### config.mk
export PLATFORM = ihp-sg13g2
export DESIGN_NAME = set_mode_controller_flat
export DESIGN_NICKNAME = d
export VERILOG_FILES = /design/src/rtl/set_mode_controller_pkg.sv /design/src/rtl/set_mode_controller_if.sv /design/src/rtl/set_mode_controller_field_incrementer.sv /design/src/rtl/set_mode_controller.sv /design/src/flat_wrapper.sv
export SDC_FILE = /design/constraint.sdc
export NUM_CORES = 1
export LEC_CHECK = 0
export BUFFER_PORTS_ARGS = -buffer_cell sg13g2_buf_2
export CAP_MARGIN = 20
export CORE_MARGIN = 24
export CORE_UTILIZATION = 61
export DETAILED_ROUTE_END_ITERATION = 16
export MAX_ROUTING_LAYER = Metal4
export PLACE_DENSITY = 0.91
export REMOVE_ABC_BUFFERS = 1
export SLEW_MARGIN = 40
export SYNTH_ARGS = -nofsm -noshare
export SYNTH_HDL_FRONTEND = slang
export SYNTH_SLANG_ARGS = --single-unit
### constraint.sdc
create_clock -name Clk -period 2.5 [get_ports Clk]
set_clock_uncertainty 0.05 [all_clocks]
set_input_delay 0.625 -clock Clk [delete_from_list [all_inputs] [get_ports Clk]]
set_output_delay 0.625 -clock Clk [all_outputs]
set_load 0.01 [all_outputs]
### src/rtl/set_mode_controller_pkg.sv
`default_nettype none
// ============================================================================
// Module : set_mode_controller_pkg
// Brief  : Shared state encoding, field positions and display codes.
// Rev    : 1.0
// ============================================================================
package set_mode_controller_pkg;

    typedef enum logic [2:0] {
        RUN    = 3'd0,
        T_DAY  = 3'd1,
        T_HOUR = 3'd2,
        T_MIN  = 3'd3,
        A_EN   = 3'd4,
        A_DAY  = 3'd5,
        A_HOUR = 3'd6,
        A_MIN  = 3'd7
    } state_e;

    localparam int EN_BIT  = 15;
    localparam int DAY_HI  = 14;
    localparam int DAY_LO  = 12;
    localparam int HOUR_HI = 11;
    localparam int HOUR_LO = 7;
    localparam int MT_HI   = 6;
    localparam int MT_LO   = 4;
    localparam int MU_HI   = 3;
    localparam int MU_LO   = 0;

    // CW codes double as the field selector of the incrementer
    localparam logic [1:0] CW_EN   = 2'b00;
    localparam logic [1:0] CW_MIN  = 2'b01;
    localparam logic [1:0] CW_HOUR = 2'b10;
    localparam logic [1:0] CW_DAY  = 2'b11;

    localparam logic [1:0] CW1_NONE  = 2'b00;
    localparam logic [1:0] CW1_TIME  = 2'b01;
    localparam logic [1:0] CW1_ALARM = 2'b10;

    localparam logic [1:0] S_CT   = 2'b00;
    localparam logic [1:0] S_EDIT = 2'b11;

    localparam logic [2:0] DAY_MAX  = 3'd6;
    localparam logic [4:0] HOUR_MAX = 5'd23;
    localparam logic [2:0] MT_MAX   = 3'd5;
    localparam logic [3:0] MU_MAX   = 4'd9;

endpackage
`default_nettype wire

### src/rtl/set_mode_controller_if.sv
`default_nettype none
// ============================================================================
// Module : set_mode_controller_if
// Brief  : Button/time inputs and display/commit outputs of the sequencer.
// Rev    : 1.0
// ============================================================================
interface set_mode_controller_if;
    logic        Mode;
    logic        Sel;
    logic        Inc;
    logic        Tick;
    logic [14:0] CT;
    logic [1:0]  S;
    logic [1:0]  CW;
    logic [1:0]  CW1;
    logic [15:0] ST;
    logic [15:0] Alarm;
    logic        TLoad;
    logic [14:0] TVal;

    modport master (
        output Mode, Sel, Inc, Tick, CT,
        input  S, CW, CW1, ST, Alarm, TLoad, TVal
    );

    modport slave (
        input  Mode, Sel, Inc, Tick, CT,
        output S, CW, CW1, ST, Alarm, TLoad, TVal
    );
endinterface
`default_nettype wire

### src/rtl/set_mode_controller_field_incrementer.sv
`default_nettype none
// ============================================================================
// Module : field_incrementer
// Brief  : Increments one field of a {day,hour,mt,mu} word with wrap.
// Rev    : 1.0
// ============================================================================
module field_incrementer
    import set_mode_controller_pkg::*;
(
    input  logic [14:0] word_i,
    input  logic [1:0]  field_i,
    output logic [14:0] word_o
);

    logic [2:0] w_day;
    logic [4:0] w_hour;
    logic [2:0] w_mt;
    logic [3:0] w_mu;

    assign w_day  = word_i[DAY_HI:DAY_LO];
    assign w_hour = word_i[HOUR_HI:HOUR_LO];
    assign w_mt   = word_i[MT_HI:MT_LO];
    assign w_mu   = word_i[MU_HI:MU_LO];

    // ">=" comparisons also pull any out-of-range captured value back to 0
    always_comb begin
        word_o = word_i;
        case (field_i)
            CW_DAY:  word_o[DAY_HI:DAY_LO]   = (w_day >= DAY_MAX) ? 3'd0 : w_day + 3'd1;
            CW_HOUR: word_o[HOUR_HI:HOUR_LO] = (w_hour >= HOUR_MAX) ? 5'd0 : w_hour + 5'd1;
            CW_MIN: begin
                if (w_mu >= MU_MAX) begin
                    word_o[MU_HI:MU_LO] = 4'd0;
                    word_o[MT_HI:MT_LO] = (w_mt >= MT_MAX) ? 3'd0 : w_mt + 3'd1;
                end else begin
                    word_o[MU_HI:MU_LO] = w_mu + 4'd1;
                end
            end
            default: word_o = word_i;
        endcase
    end

endmodule
`default_nettype wire

### src/rtl/set_mode_controller.sv
`default_nettype none
// ============================================================================
// Module : set_mode_controller
// Brief  : Front-panel sequencer for time/alarm editing with idle timeout.
// Rev    : 1.0
// ============================================================================
module set_mode_controller
    import set_mode_controller_pkg::*;
#(
    parameter int TIMEOUT = 30
) (
    input  logic                 Clk,
    input  logic                 Clr,
    set_mode_controller_if.slave bus
);

    state_e      state_q, state_d;
    logic [14:0] shadow_q, shadow_d;
    logic [15:0] alarm_q, alarm_d;
    logic [5:0]  idle_q, idle_d;
    logic        tload_q, tload_d;
    logic [14:0] tval_q, tval_d;

    logic        w_in_time;
    logic        w_in_alarm;
    logic [1:0]  w_cw;
    state_e      w_sel_next;
    logic [14:0] w_inc_in;
    logic [14:0] w_inc_out;
    logic [5:0]  w_idle_inc;

    assign w_in_time  = (state_q == T_DAY) || (state_q == T_HOUR) || (state_q == T_MIN);
    assign w_in_alarm = (state_q == A_EN) || (state_q == A_DAY) ||
                        (state_q == A_HOUR) || (state_q == A_MIN);
    assign w_idle_inc = idle_q + 6'd1;
    assign w_inc_in   = w_in_time ? shadow_q : alarm_q[14:0];

    always_comb begin
        w_cw       = CW_EN;
        w_sel_next = RUN;
        case (state_q)
            T_DAY:  begin w_cw = CW_DAY;  w_sel_next = T_HOUR; end
            T_HOUR: begin w_cw = CW_HOUR; w_sel_next = T_MIN;  end
            T_MIN:  begin w_cw = CW_MIN;  w_sel_next = T_DAY;  end
            A_EN:   begin w_cw = CW_EN;   w_sel_next = A_DAY;  end
            A_DAY:  begin w_cw = CW_DAY;  w_sel_next = A_HOUR; end
            A_HOUR: begin w_cw = CW_HOUR; w_sel_next = A_MIN;  end
            A_MIN:  begin w_cw = CW_MIN;  w_sel_next = A_EN;   end
            default: begin w_cw = CW_EN;  w_sel_next = RUN;    end
        endcase
    end

    field_incrementer u_field_inc (
        .word_i  (w_inc_in),
        .field_i (w_cw),
        .word_o  (w_inc_out)
    );

    always_ff @(posedge Clk) begin
        if (Clr) begin
            state_q  <= RUN;
            shadow_q <= 15'h0000;
            alarm_q  <= 16'h0000;
            idle_q   <= 6'd0;
            tload_q  <= 1'b0;
            tval_q   <= 15'h0000;
        end else begin
            state_q  <= state_d;
            shadow_q <= shadow_d;
            alarm_q  <= alarm_d;
            idle_q   <= idle_d;
            tload_q  <= tload_d;
            tval_q   <= tval_d;
        end
    end

    // Button priority Mode > Sel > Inc; any press outranks Tick
    always_comb begin
        state_d  = state_q;
        shadow_d = shadow_q;
        alarm_d  = alarm_q;
        idle_d   = idle_q;
        tload_d  = 1'b0;
        tval_d   = tval_q;
        if (state_q == RUN) begin
            idle_d = 6'd0;
            if (bus.Mode) begin
                shadow_d = bus.CT;
                state_d  = T_DAY;
            end
        end else if (bus.Mode) begin
            idle_d = 6'd0;
            if (w_in_time) begin
                tval_d  = shadow_q;
                tload_d = 1'b1;
                state_d = A_EN;
            end else begin
                state_d = RUN;
            end
        end else if (bus.Sel) begin
            idle_d  = 6'd0;
            state_d = w_sel_next;
        end else if (bus.Inc) begin
            idle_d = 6'd0;
            if (w_in_time) begin
                shadow_d = w_inc_out;
            end else if (w_cw == CW_EN) begin
                alarm_d[EN_BIT] = ~alarm_q[EN_BIT];
            end else begin
                alarm_d = {alarm_q[EN_BIT], w_inc_out};
            end
        end else if (bus.Tick) begin
            if (w_idle_inc == 6'(TIMEOUT)) begin
                idle_d  = 6'd0;
                state_d = RUN;
            end else begin
                idle_d = w_idle_inc;
            end
        end
    end

    assign bus.S     = (w_in_time || w_in_alarm) ? S_EDIT : S_CT;
    assign bus.CW    = w_cw;
    assign bus.CW1   = w_in_time ? CW1_TIME : (w_in_alarm ? CW1_ALARM : CW1_NONE);
    assign bus.ST    = w_in_time ? {1'b0, shadow_q} : (w_in_alarm ? alarm_q : 16'h0000);
    assign bus.Alarm = alarm_q;
    assign bus.TLoad = tload_q;
    assign bus.TVal  = tval_q;

endmodule
`default_nettype wire

### src/flat_wrapper.sv
// flat-port wrapper written by rule: the top's interface ports become plain ports
module set_mode_controller_flat import set_mode_controller_pkg::*;
#(
    parameter int TIMEOUT = 30
)
  (Clk, Clr, bus_Mode, bus_Sel, bus_Inc, bus_Tick, bus_CT, bus_S, bus_CW, bus_CW1, bus_ST, bus_Alarm, bus_TLoad, bus_TVal);
  set_mode_controller_if bus_i ();
  input  logic Clk;
  input  logic Clr;
  input wire logic [$bits(bus_i.Mode)-1:0] bus_Mode;
  input wire logic [$bits(bus_i.Sel)-1:0] bus_Sel;
  input wire logic [$bits(bus_i.Inc)-1:0] bus_Inc;
  input wire logic [$bits(bus_i.Tick)-1:0] bus_Tick;
  input wire logic [$bits(bus_i.CT)-1:0] bus_CT;
  output wire logic [$bits(bus_i.S)-1:0] bus_S;
  output wire logic [$bits(bus_i.CW)-1:0] bus_CW;
  output wire logic [$bits(bus_i.CW1)-1:0] bus_CW1;
  output wire logic [$bits(bus_i.ST)-1:0] bus_ST;
  output wire logic [$bits(bus_i.Alarm)-1:0] bus_Alarm;
  output wire logic [$bits(bus_i.TLoad)-1:0] bus_TLoad;
  output wire logic [$bits(bus_i.TVal)-1:0] bus_TVal;
  assign bus_i.Mode = bus_Mode;
  assign bus_i.Sel = bus_Sel;
  assign bus_i.Inc = bus_Inc;
  assign bus_i.Tick = bus_Tick;
  assign bus_i.CT = bus_CT;
  assign bus_S = bus_i.S;
  assign bus_CW = bus_i.CW;
  assign bus_CW1 = bus_i.CW1;
  assign bus_ST = bus_i.ST;
  assign bus_Alarm = bus_i.Alarm;
  assign bus_TLoad = bus_i.TLoad;
  assign bus_TVal = bus_i.TVal;
  set_mode_controller #(.TIMEOUT(TIMEOUT)) u_core (.Clk(Clk), .Clr(Clr), .bus(bus_i));
endmodule
# After elaboration in Yosys (flattened, before gate mapping)
# Cells that the tools add are included.
# op_classes
addsub	5
mul	0
div_mod_pow	0
n_lt_le_gt_ge	4
eq_ne	15
shifts	0
n_mux	32
bitwise_logic	6
n_reduce_logical	22
# ops
op	n
$mux 15	7
$mux 3	12
$mux 16	2
$pmux 3 s7	1
$eq 3x3->1 const B	4
$reduce_and 6->1	2
$mux 5	2
$mux 7	1
$add 3x1->3 const B	2
$add 6x1->6 const B	1
$eq 3x2->1 const B	2
$eq 6x5->1 const B	1
$ge 3x3->1 const B	2
$logic_or 1x1->1	6
$mux 2	3
$mux 6	1
$not 1->1	6
$pmux 2 s3	1
$reduce_bool 3->1	2
$reduce_or 2->1	3
$add 5x1->5 const B	1
$ge 5x5->1 const B	1
$reduce_and 5->1	1
$reduce_or 5->1	1
other kinds (16)	19
# totals
reg_bits	56
latch_bits	0
mem_bits_rw	0
romBits	0
input_bits	21
out_inout_bits	54
word_cells	91
n_memories	0

# Logic depth before layout (Yosys ltp)
# Gate-level depths: netlist (run 1).
# logic_depth
depth_word	13
ltp_mapped	11
mapped_depth_nobuf	7

# By module
# From an unflattened synthesis (run 1), not the netlist that was laid out.
# hier_totals
cells_unflattened	460
area_unflattened_um2	6610.4
# by_module_without_submodules
mod	instances	cells_per_inst	area_each_um2	seq_area_each_um2
set_mode_controller	1	393	5962.8	2743.4
field_incrementer	1	67	647.7	0.0

# Worst setup path before layout (run 1)
# Ideal clock, no wire load.
# synth_path
kind	in2reg
start	input port bus_Mode
end	register u_core.shadow_q[0]
setup_ns	0.138
arrival_time_ns	1.477
t_required_ns	2.312
slack_ns	0.835
cell_stages	8
n_path_buf	3
path_cell_list	buf_16 > or2_1 > nor4_2 > a21o_1 > buf_8 > buf_16 > o21ai_1 > a221oi_1
# synth_between
elab_chain_len	2
elab_cells_between_ends	6
cone_classes	eq/ne: 3; reduce/logical: 3
# synth_rtl
item	line	source
from (decl)	flat_wrapper.sv:10	input wire logic [$bits(bus_i.Mode)-1:0] bus_Mode;
$ne 2x1->1 (no line) (tied with other cells)	--	
$reduce_and 5->1 (no line) *	--	
to (signal assigned)	set_mode_controller.sv:69	shadow_q <= shadow_d;
to (decl)	set_mode_controller.sv:18	logic [14:0] shadow_q, shadow_d;
# Every way passes the cells marked *; elsewhere a longest branch is shown, timed or not.
# A chain may end at the register's enable or synchronous reset.

# Final worst setup path (run 1)
# layout_path
start	register u_core.state_q[1]
end	output port bus_ST[7]
# layout_between
elab_chain_len	6
elab_cells_between_ends	14
cone_classes	eq/ne: 7; mux: 2; reduce/logical: 5
# layout_rtl
item	line	source
from (decl)	set_mode_controller.sv:17	state_e state_q, state_d;
from (signal assigned)	set_mode_controller.sv:68	state_q <= state_d;
$eq 3x3->1	set_mode_controller.sv:33	assign w_in_alarm = (state_q == A_EN) || (state_q == A_DAY) ||
$logic_or 1x1->1 (2 in a row)	set_mode_controller.sv:33	
$logic_or 1x1->1	set_mode_controller.sv:34	(state_q == A_HOUR) || (state_q == A_MIN);
$mux 16	set_mode_controller.sv:125	assign bus.ST = w_in_time ? {1'b0, shadow_q} : (w_in_alarm ? alarm_q : 16'h0000);
$mux 16 *	set_mode_controller.sv:125	
to (decl)	flat_wrapper.sv:18	output wire logic [$bits(bus_i.ST)-1:0] bus_ST;
# Marks and branches as above.

==> impl_metrics.env, run 1 <==
export IMPL_fin_crit_ps=2140
export IMPL_pwr_share_comb_pct=12.5
export IMPL_p_int_mw=1.46
export IMPL_start_kind="register"
export IMPL_worst_slew_pin_slew_ps=423
export IMPL_route_metal4_wl_mm=1.08
export IMPL_fin_setup_tns_ps=0
export IMPL_htreeDepth=3
export IMPL_nets=601
export IMPL_outcome="complete, no violations"
export IMPL_syn_inst=441
export IMPL_crit_path_frequent_cell="buf_1"
export IMPL_root_buffer="buf_4"
export IMPL_area_delta_synth_final_pct=15.5
export IMPL_swShare_pct=19.4
export IMPL_required_ps=1820
export IMPL_ctsHoldBuffers=0
export IMPL_vias_per_cell=6.21
export IMPL_r2r_start="u_core.state_q[2]"
export IMPL_avgSynthCellArea_sq_um=14.8
export IMPL_wl_metal3_mm=6.35
export IMPL_core_region_area_sq_um=10100
export IMPL_r2r_cells=10
export IMPL_grt_pass1_vias=3453
export IMPL_drtAntennaViolNets=0
export IMPL_hold_path_class="register to register"
export IMPL_finalMaxSlewViolations=0
export IMPL_vias=3588
export IMPL_finalHoldViolCount=0
export IMPL_grt_usage_pct=12.0
export IMPL_ys_seq_area_share_pct=42.0
export IMPL_crit_start="u_core.state_q[1]"
export IMPL_drive_gt1_share_pct=15.9
export IMPL_wl_mm=14.9
export IMPL_slowest_delay_ps=250
export IMPL_drv_fanout=0
export IMPL_cts_resized_gates=0
export IMPL_clk_path_buf_depth=2
export IMPL_cp_end_kind="output pin"
export IMPL_dr_pass1_iters=5
export IMPL_multiInputGateArea_sq_um=3170
export IMPL_fillers=463
export IMPL_whs_path_depth=2
export IMPL_synth_cell_area_sq_um=6530
export IMPL_period_share_pct=85.5
export IMPL_ys_ff_latch=56
export IMPL_p_sw_mw=0.352
export IMPL_grt_max_degree=9
export IMPL_final_util_pct=74.3
export IMPL_port_buffers=74
export IMPL_synthDistinctLibCells=37
export IMPL_clk_latency_ps=240
export IMPL_grt_pass1_wl_mm=23.3
export IMPL_seq_area_sq_um=2740
export IMPL_dieArea_sq_um=22900
export IMPL_clock_sinks=56
export IMPL_power_leakage_nw=200
export IMPL_p_seq_share_pct=69.9
export IMPL_grt_overflow=0
export IMPL_critPathMaxFanout=8
export IMPL_gp_congestion=0.623
export IMPL_dieHeight_um=151
export IMPL_power_mw=1.82
export IMPL_final_cells=578
export IMPL_dr_first_iter_drc_count=341
export IMPL_antenna_found_initial=0
export IMPL_clk_pin_slew_ps=50
export IMPL_yosysWarnings=1
export IMPL_tap_cells=0
export IMPL_crit_type="register to output pin"
export IMPL_diodes=0
export IMPL_post_place_cells=569
export IMPL_core_rowCount=26
export IMPL_cts_setup_buffers=0
export IMPL_maxCapViolCount=0
export IMPL_wire_per_inst_um=25.8
export IMPL_ir_drop_v=0.00256
export IMPL_critical_path_cell_chain="or2_1 -> nand2_2 -> inv_4 -> buf_1 -> buf_1 -> a22oi_1 -> inv_1 -> buf_2"
export IMPL_p_per_area_nw_per_um2=241
export IMPL_dpl_hpwl_mm=12.1
export IMPL_initial_core_util_pct=64.4
export IMPL_slew_limit_headroom_pct=83.1
export IMPL_die_w_um=151
export IMPL_io_pins=75
export IMPL_hp_start="u_core.bus.TVal[10]"
export IMPL_power_share_clock_pct=17.5
export IMPL_tritoncts="built"
export IMPL_slowest_stage="dfrbpq_1"
export IMPL_holdWs_ps=253
export IMPL_rsz0062_at_grt="no"
export IMPL_wl_metal2_mm=7.48
export IMPL_drc=0
export IMPL_arrival_ps=1460
export IMPL_setup_viol=0
export IMPL_fmax_mhz=468
export IMPL_cts_buffers=9
==> synth_stat cells, drive strengths merged <==
library cell / count / area, sq um
a21o: 6 / 76.2
a21oi: 60 / 544
a221oi: 3 / 43.5
a22oi: 23 / 250
and2: 5 / 45.4
and3: 3 / 38.1
and4: 1 / 14.5
buf: 37 / 454
dfrbpq: 56 / 2740
inv: 27 / 154
mux2: 16 / 290
mux4: 1 / 38.1
nand2: 62 / 457
nand2b: 4 / 36.3
nand3: 17 / 154
nand3b: 4 / 50.8
nand4: 6 / 65.3
nor2: 30 / 225
nor2b: 8 / 72.6
nor3: 9 / 88.9
nor4: 4 / 54.4
o21ai: 34 / 308
or2: 4 / 36.3
or3: 5 / 63.5
tiehi: 1 / 7.26
xnor2: 11 / 160
xor2: 4 / 58.1
==> layout by cell type, fill, tap and decap left out, drive strengths merged, types with 16 or more instances in the layout <==
master	n
mux2	16
dfrbpq	56
buf	119
tiehi	56
o21ai	34
nand2	62
inv	27
nand3	17
a22oi	23
a21oi	60
nor2	30
==> final timing paths <==
kind | slack (ps) | end
max | 360 | bus_ST[7]
min | 250 | u_core.bus.TVal[10]
max reg2reg | 720 | u_core.bus.Alarm[12]
min reg2reg | 250 | u_core.bus.TVal[10]
==> cells by family (layout without fill, tap and decap cells) <==
kind of cell | count (synthesis) | in the layout | synth area share, %
flip-flops | 56 | 56 | 42.0
multiplexers | 17 | 17 | 5.03
buffers and inverters | 64 | 146 | 9.31
AO/OA/AOI/OAI | 126 | 126 | 18.7
XOR/XNOR | 15 | 15 | 3.33
other | 1 | 56 | 0.111
AND/OR/NAND/NOR | 162 | 162 | 21.5
==> state kept, by name (all words and copies together) (netlist names) <==
signal	cells
u_core.bus.Alarm	16
u_core.shadow_q	15
u_core.bus.TLoad	1
u_core.idle_q	6
u_core.state_q	3
u_core.bus.TVal	15
==> critical path, delay by kind of cell, from the launching register on <==
kind / cells / cell delay, ps
buffers and inverters: 5 / 510
AND/OR/NAND/NOR: 2 / 370
AO/OA/AOI/OAI: 1 / 90
flip-flops: 1 / 250
==> through the flow <==
step           worst slack [ps]  cell area [sq um]
2_1_floorplan               429               6480
3_3_place_gp                599               7410
3_5_place_dp                507               7410
4_1_cts                     371               7540
5_1_grt                     274               7540
6_report                    363               7540
==> metal layers <==
| metal | vias up | global-route usage, % | share of wire [%] |
|---|---|---|---|
| Metal1 | 1781 | - | - |
| Metal2 | 1619 | 23.1 | 50 |
| Metal3 | 188 | 12.6 | 43 |
| Metal4 | 0 | 0.155 | 7.2 |
| Metal5 | - | - | 0 |
==> power groups by stage <==
| stage | Sequential [mW] | Combinational, mW | Clock, mW |
|---|---|---|---|
| final | 1.27 | 0.228 | 0.319 |
| after global routing | 1.27 | 0.250 | 0.363 |
| after CTS | 1.27 | 0.223 | 0.325 |
| after detailed placement | 1.29 | 0.222 | 0 |
| after global placement | 1.29 | 0.216 | 0 |
| after floorplan | 1.29 | 0.127 | 0 |
==> cell type report <==
type                    instances  share of cell area, %
multi-input cells             320                   42.1
flip-flops and latches         56                   36.4
repair buffers                110                   12.4
tie cells                      56                   5.39
inverters                      27                   2.05
clock buffers                   9                   1.73
(Power assumes the default switching activity.)
==> run 2, diff against run 1 <==
CORE_UTILIZATION = 23   (was 61)
PLACE_DENSITY = 0.42   (was 0.91)
==> run 2 against run 1 <==
Net effect: non-clock buffer count rose by 3; sequential power hardly changed; critical path type unchanged; critical path depth shrank 1; hold slack lost 7.4 ps; largest power group unchanged; first-iteration DRC count down 58%; largest cell class unchanged; critical endpoint is now bus_ST[0].
==> impl_metrics.env, run 2 (synthesized netlist as in run 1, its figures left out) <==
export IMPL_dieArea_sq_um=46900
export IMPL_postLayoutCellArea_sq_um=7640
export IMPL_nets=604
export IMPL_clock_sinks=56
export IMPL_fin_setup_tns_ps=0
export IMPL_period_share_pct=85.2
export IMPL_grt_overflow=0
export IMPL_final_cell_mix="buf_2 (74), a21oi_1 (60), nand2_1 (60)"
export IMPL_wire_per_inst_um=31.0
export IMPL_clk_path_buf_depth=2
export IMPL_core_rowCount=43
export IMPL_slowest_delay_ps=270
export IMPL_slowest_stage="or2_1"
export IMPL_dr_first_iter_drc_count=143
export IMPL_grt_pass1_wl_mm=26.8
export IMPL_cts_buffers=9
export IMPL_required_ps=1820
export IMPL_root_buffer="buf_8"
export IMPL_arrival_ps=1450
export IMPL_dpl_hpwl_mm=14.4
export IMPL_setup_viol=0
export IMPL_largest_reg_flops=16
export IMPL_dieHeight_um=216
export IMPL_slew_limit_headroom_pct=89.0
export IMPL_worst_slew_pin_slew_ps=275
export IMPL_dr_pass1_iters=4
export IMPL_vias_per_cell=5.93
export IMPL_cp_buffers_inverters=4
export IMPL_wl_mm=18.0
export IMPL_power_leakage_nw=1250
export IMPL_rsz0062_at_grt="no"
export IMPL_place_area_sq_um=7430
export IMPL_cp_end_kind="output pin"
export IMPL_io_pins=75
export IMPL_ctsHoldBuffers=0
export IMPL_fin_crit_ps=2130
export IMPL_core_region_area_sq_um=27400
export IMPL_port_buffers=74
export IMPL_drc=0
export IMPL_tap_cells=0
export IMPL_ir_drop_v=0.00306
export IMPL_start_kind="register"
export IMPL_layout_commonest_cell="buf_2"
export IMPL_diodes=0
export IMPL_outcome="complete, no violations"
export IMPL_maxCapViolCount=0
export IMPL_finalMaxSlewViolations=0
export IMPL_critPathMaxFanout=8
export IMPL_tritoncts="built"
export IMPL_clk_latency_ps=190
export IMPL_fmax_mhz=470
export IMPL_critical_path_cell_chain="or2_1 -> nand2_2 -> inv_4 -> buf_1 -> a21oi_1 -> inv_1 -> buf_2"
export IMPL_crit_type="register to output pin"
export IMPL_finalHoldViolCount=0
export IMPL_area_delta_synth_final_pct=17.0
export IMPL_cts_resized_gates=0
export IMPL_multiInputGateArea_sq_um=3170
export IMPL_seq_area_sq_um=2740
export IMPL_hold_path_class="register to register"
export IMPL_clk_pin_slew_ps=30
export IMPL_vias=3445
export IMPL_grt_usage_pct=7.16
export IMPL_grt_pass1_vias=3598
export IMPL_drv_fanout=0
export IMPL_die_w_um=216
export IMPL_antenna_found_initial=0
export IMPL_cts_setup_buffers=0
export IMPL_p_per_area_nw_per_um2=263
export IMPL_gp_congestion=0.627
export IMPL_grt_max_degree=9
export IMPL_fillers=1935
export IMPL_crit_family="simple AND/OR/NAND/NOR gates"
export IMPL_initial_core_util_pct=23.8
export IMPL_drive_gt1_share_pct=15.7
export IMPL_htreeDepth=3
export IMPL_drtAntennaViolNets=0
==> run 2: changes by cell type in the layout (fill, tap and decap cells not counted) <==
| cell | previous run | this run |
|---|---|---|
| buf_1 | 35 | 39 |
| buf_2 | 75 | 74 |
| buf_4 | 9 | 0 |
| buf_8 | 0 | 9 |
==> run 2: area by class of cell <==
| cell class | count | share of cell area, % |
|---|---|---|
| multi-input cells | 320 | 41.5 |
| repair buffers | 113 | 12.5 |
| clock buffers | 9 | 2.78 |
| flip-flops and latches | 56 | 35.9 |
| tie cells | 56 | 5.32 |
| inverters | 27 | 2.02 |
==> run 2: power by group <==
| group | total (mW) | switching (mW) | internal, mW |
|---|---|---|---|
| clock network | 0.494 | 0.227 | 0.265 |
| logic | 0.237 | 0.150 | 0.0871 |
| registers | 1.28 | 0.0263 | 1.25 |
==> run 2: stage by stage <==
step,util [%],hold WS [ps],worst slack [ps],power (mW),instances
final,27.9,245,370,2.01,581
after global routing,27.9,265,219,2.09,581
after CTS,27.9,251,333,2.03,581
after detailed placement,27.1,241,525,1.53,572
after global placement,27.1,238,550,1.53,572
after floorplan,-,228,429,1.41,459
==> run 2: routing by layer <==
metal	track usage (%)	vias to the layer above	wire length (um)
Metal1	-	1796	-
Metal2	12.0	1588	9150
Metal3	8.81	61	8460
Metal4	0.139	0	396
Metal5	-	-	0
==> run 2: worst reg2reg max path: cells and delay by family (launching register included) <==
family          cells  stage delay [ps]
simple gates        3              590
mux                 1              270
buf+inv             2              250
flops               1              240
compound gates      2              180
==> run 2: worst paths after layout <==
kind	startpoint	end	slack (ps)	depth (start not counted)
setup / recovery	u_core.state_q[1]	bus_ST[0]	370	7
setup reg to reg	u_core.state_q[1]	u_core.bus.Alarm[7]	800	8
hold / removal	u_core.bus.TVal[4]	u_core.bus.TVal[4]	250	2
hold reg to reg	u_core.bus.TVal[4]	u_core.bus.TVal[4]	250	2
==> run 3, diff against run 2 <==
clock period = 2.1 ns   (was 2.5 ns; I/O delays follow)
==> run 3 against run 2 <==
Net effect: combinational power up 20%; utilization up 0.066 points; clock-buffer cell count unchanged; register-to-register slack worse by 490 ps; total power up 19%; global-route usage up 0.056 points; routed wire length up 2.3%; sequential share of layout area down 0.085 points; final cell count up 0.34%; highest routed layer unchanged; worst setup slack worse by 190 ps; die area unchanged.
==> impl_metrics.env, run 3 (synthesized netlist as in run 1, its figures left out) <==
export IMPL_outcome="complete, no violations"
export IMPL_worst_slew_pin_slew_ps=326
export IMPL_finalMaxSlewViolations=0
export IMPL_rsz0062_at_grt="no"
export IMPL_grt_usage_pct=7.21
export IMPL_diodes=0
export IMPL_place_area_sq_um=7450
export IMPL_grt_pass1_vias=3706
export IMPL_antenna_found_initial=0
export IMPL_nets=606
export IMPL_slowest_stage="dfrbpq_1"
export IMPL_crit_start="u_core.state_q[2]"
export IMPL_fin_setup_tns_ps=0
export IMPL_wl_metal2_mm=9.46
export IMPL_r2r_cells=9
export IMPL_io_pins=75
export IMPL_arrival_ps=1340
export IMPL_dieHeight_um=216
export IMPL_p_per_area_nw_per_um2=313
export IMPL_core_rowCount=43
export IMPL_dr_pass1_iters=4
export IMPL_cp_end_kind="output pin"
export IMPL_ctsHoldBuffers=0
export IMPL_grt_max_degree=9
export IMPL_dieArea_sq_um=46900
export IMPL_vias=3478
export IMPL_critPathMaxFanout=8
export IMPL_layout_commonest_cell="buf_2"
export IMPL_die_w_um=216
export IMPL_fmax_mhz=522
export IMPL_cts_resized_gates=0
export IMPL_r2r_start="u_core.state_q[0]"
export IMPL_gp_congestion=0.629
export IMPL_setup_viol=0
export IMPL_drc=0
export IMPL_ir_drop_v=0.00435
export IMPL_crit_type="register to output pin"
export IMPL_slowest_delay_ps=240
export IMPL_r2r_slack_ps=310
export IMPL_clock_sinks=56
export IMPL_wire_per_inst_um=31.6
export IMPL_initial_core_util_pct=23.8
export IMPL_drv_fanout=0
export IMPL_tritoncts="built"
export IMPL_tap_cells=0
export IMPL_wl_mm=18.4
export IMPL_vias_per_cell=5.97
export IMPL_maxCapViolCount=0
export IMPL_wl_metal3_mm=8.80
export IMPL_dpl_hpwl_mm=14.6
export IMPL_slew_limit_headroom_pct=87.0
export IMPL_rr_endpoint="u_core.shadow_q[7]"
export IMPL_grt_pass1_wl_mm=27.3
export IMPL_root_buffer="buf_8"
export IMPL_fillers=1923
export IMPL_fin_crit_ps=1920
export IMPL_cts_buffers=9
export IMPL_postLayoutCellArea_sq_um=7660
export IMPL_clk_pin_slew_ps=30
export IMPL_required_ps=1520
export IMPL_critical_path_cell_chain="inv_1 -> nand2_2 -> inv_4 -> buf_1 -> a22oi_1 -> inv_1 -> buf_2"
export IMPL_crit_path_frequent_cell="inv_1"
export IMPL_period_share_pct=91.2
export IMPL_clk_latency_ps=190
export IMPL_start_kind="register"
export IMPL_drive_gt1_share_pct=16.0
export IMPL_final_cell_mix="buf_2 (76), a21oi_1 (60), nand2_1 (60)"
export IMPL_port_buffers=74
export IMPL_route_metal4_wl_um=147
export IMPL_area_delta_synth_final_pct=17.3
export IMPL_largest_reg_flops=16
export IMPL_dr_first_iter_drc_count=144
export IMPL_top_layer="Metal4"
export IMPL_finalHoldViolCount=0
export IMPL_cp_endpoint="bus_ST[2]"
export IMPL_drtAntennaViolNets=0
export IMPL_hold_path_class="register to register"
export IMPL_grt_overflow=0
export IMPL_htreeDepth=3
export IMPL_holdWs_ps=253
export IMPL_core_region_area_sq_um=27400
export IMPL_cts_setup_buffers=0
export IMPL_power_leakage_nw=1250
export IMPL_final_util_pct=28.0
export IMPL_clk_path_buf_depth=2
run 3: cell type report:
cell class	instances	area (sq um)	area share (%)
clock buffers	9	212	2.77
inverters	27	154	2.01
multi-input cells	320	3170	41.4
flip-flops and latches	56	2740	35.8
tie cells	56	406	5.31
repair buffers	115	973	12.7
run 3: report_power, final:
part | total [mW] | switching [mW] | internal, mW
Clock | 0.594 | 0.277 | 0.316
Sequential | 1.52 | 0.0314 | 1.49
Combinational | 0.285 | 0.180 | 0.104
run 3: worst min-delay path by stage:
stage,from,to,cells after the start
floorplan,u_core.shadow_q[4],u_core.bus.TVal[4],2
global placement,u_core.bus.TVal[9],u_core.bus.TVal[9],2
detailed placement,u_core.bus.TVal[4],u_core.bus.TVal[4],2
CTS,u_core.bus.TVal[4],u_core.bus.TVal[4],2
global route,u_core.bus.TVal[11],u_core.bus.TVal[11],2
finish,u_core.bus.TVal[11],u_core.bus.TVal[11],2
run 3: per-layer routing:
metal / up-vias / track usage [%]
Metal2: 1637 / 12.2
Metal3: 45 / 8.97
Metal4: 0 / 0
Metal5: - / -
Metal1: 1796 / -
run 3: metrics by stage:
stage,total power [mW],setup WS (ps),std cells
2_1_floorplan,1.68,129,459
4_1_cts,2.42,168,583
3_5_place_dp,1.82,199,574
5_1_grt,2.50,42.2,583
3_3_place_gp,1.82,181,574
6_report,2.40,184,583
run 3: worst max-delay path, delay by kind of cell (launching register included):
| family | cells | cell delay (ps) |
|---|---|---|
| AOI/OAI and AO/OA | 1 | 120 |
| buffers and inverters | 5 | 610 |
| DFF | 1 | 240 |
| and+or+nand+nor | 1 | 160 |
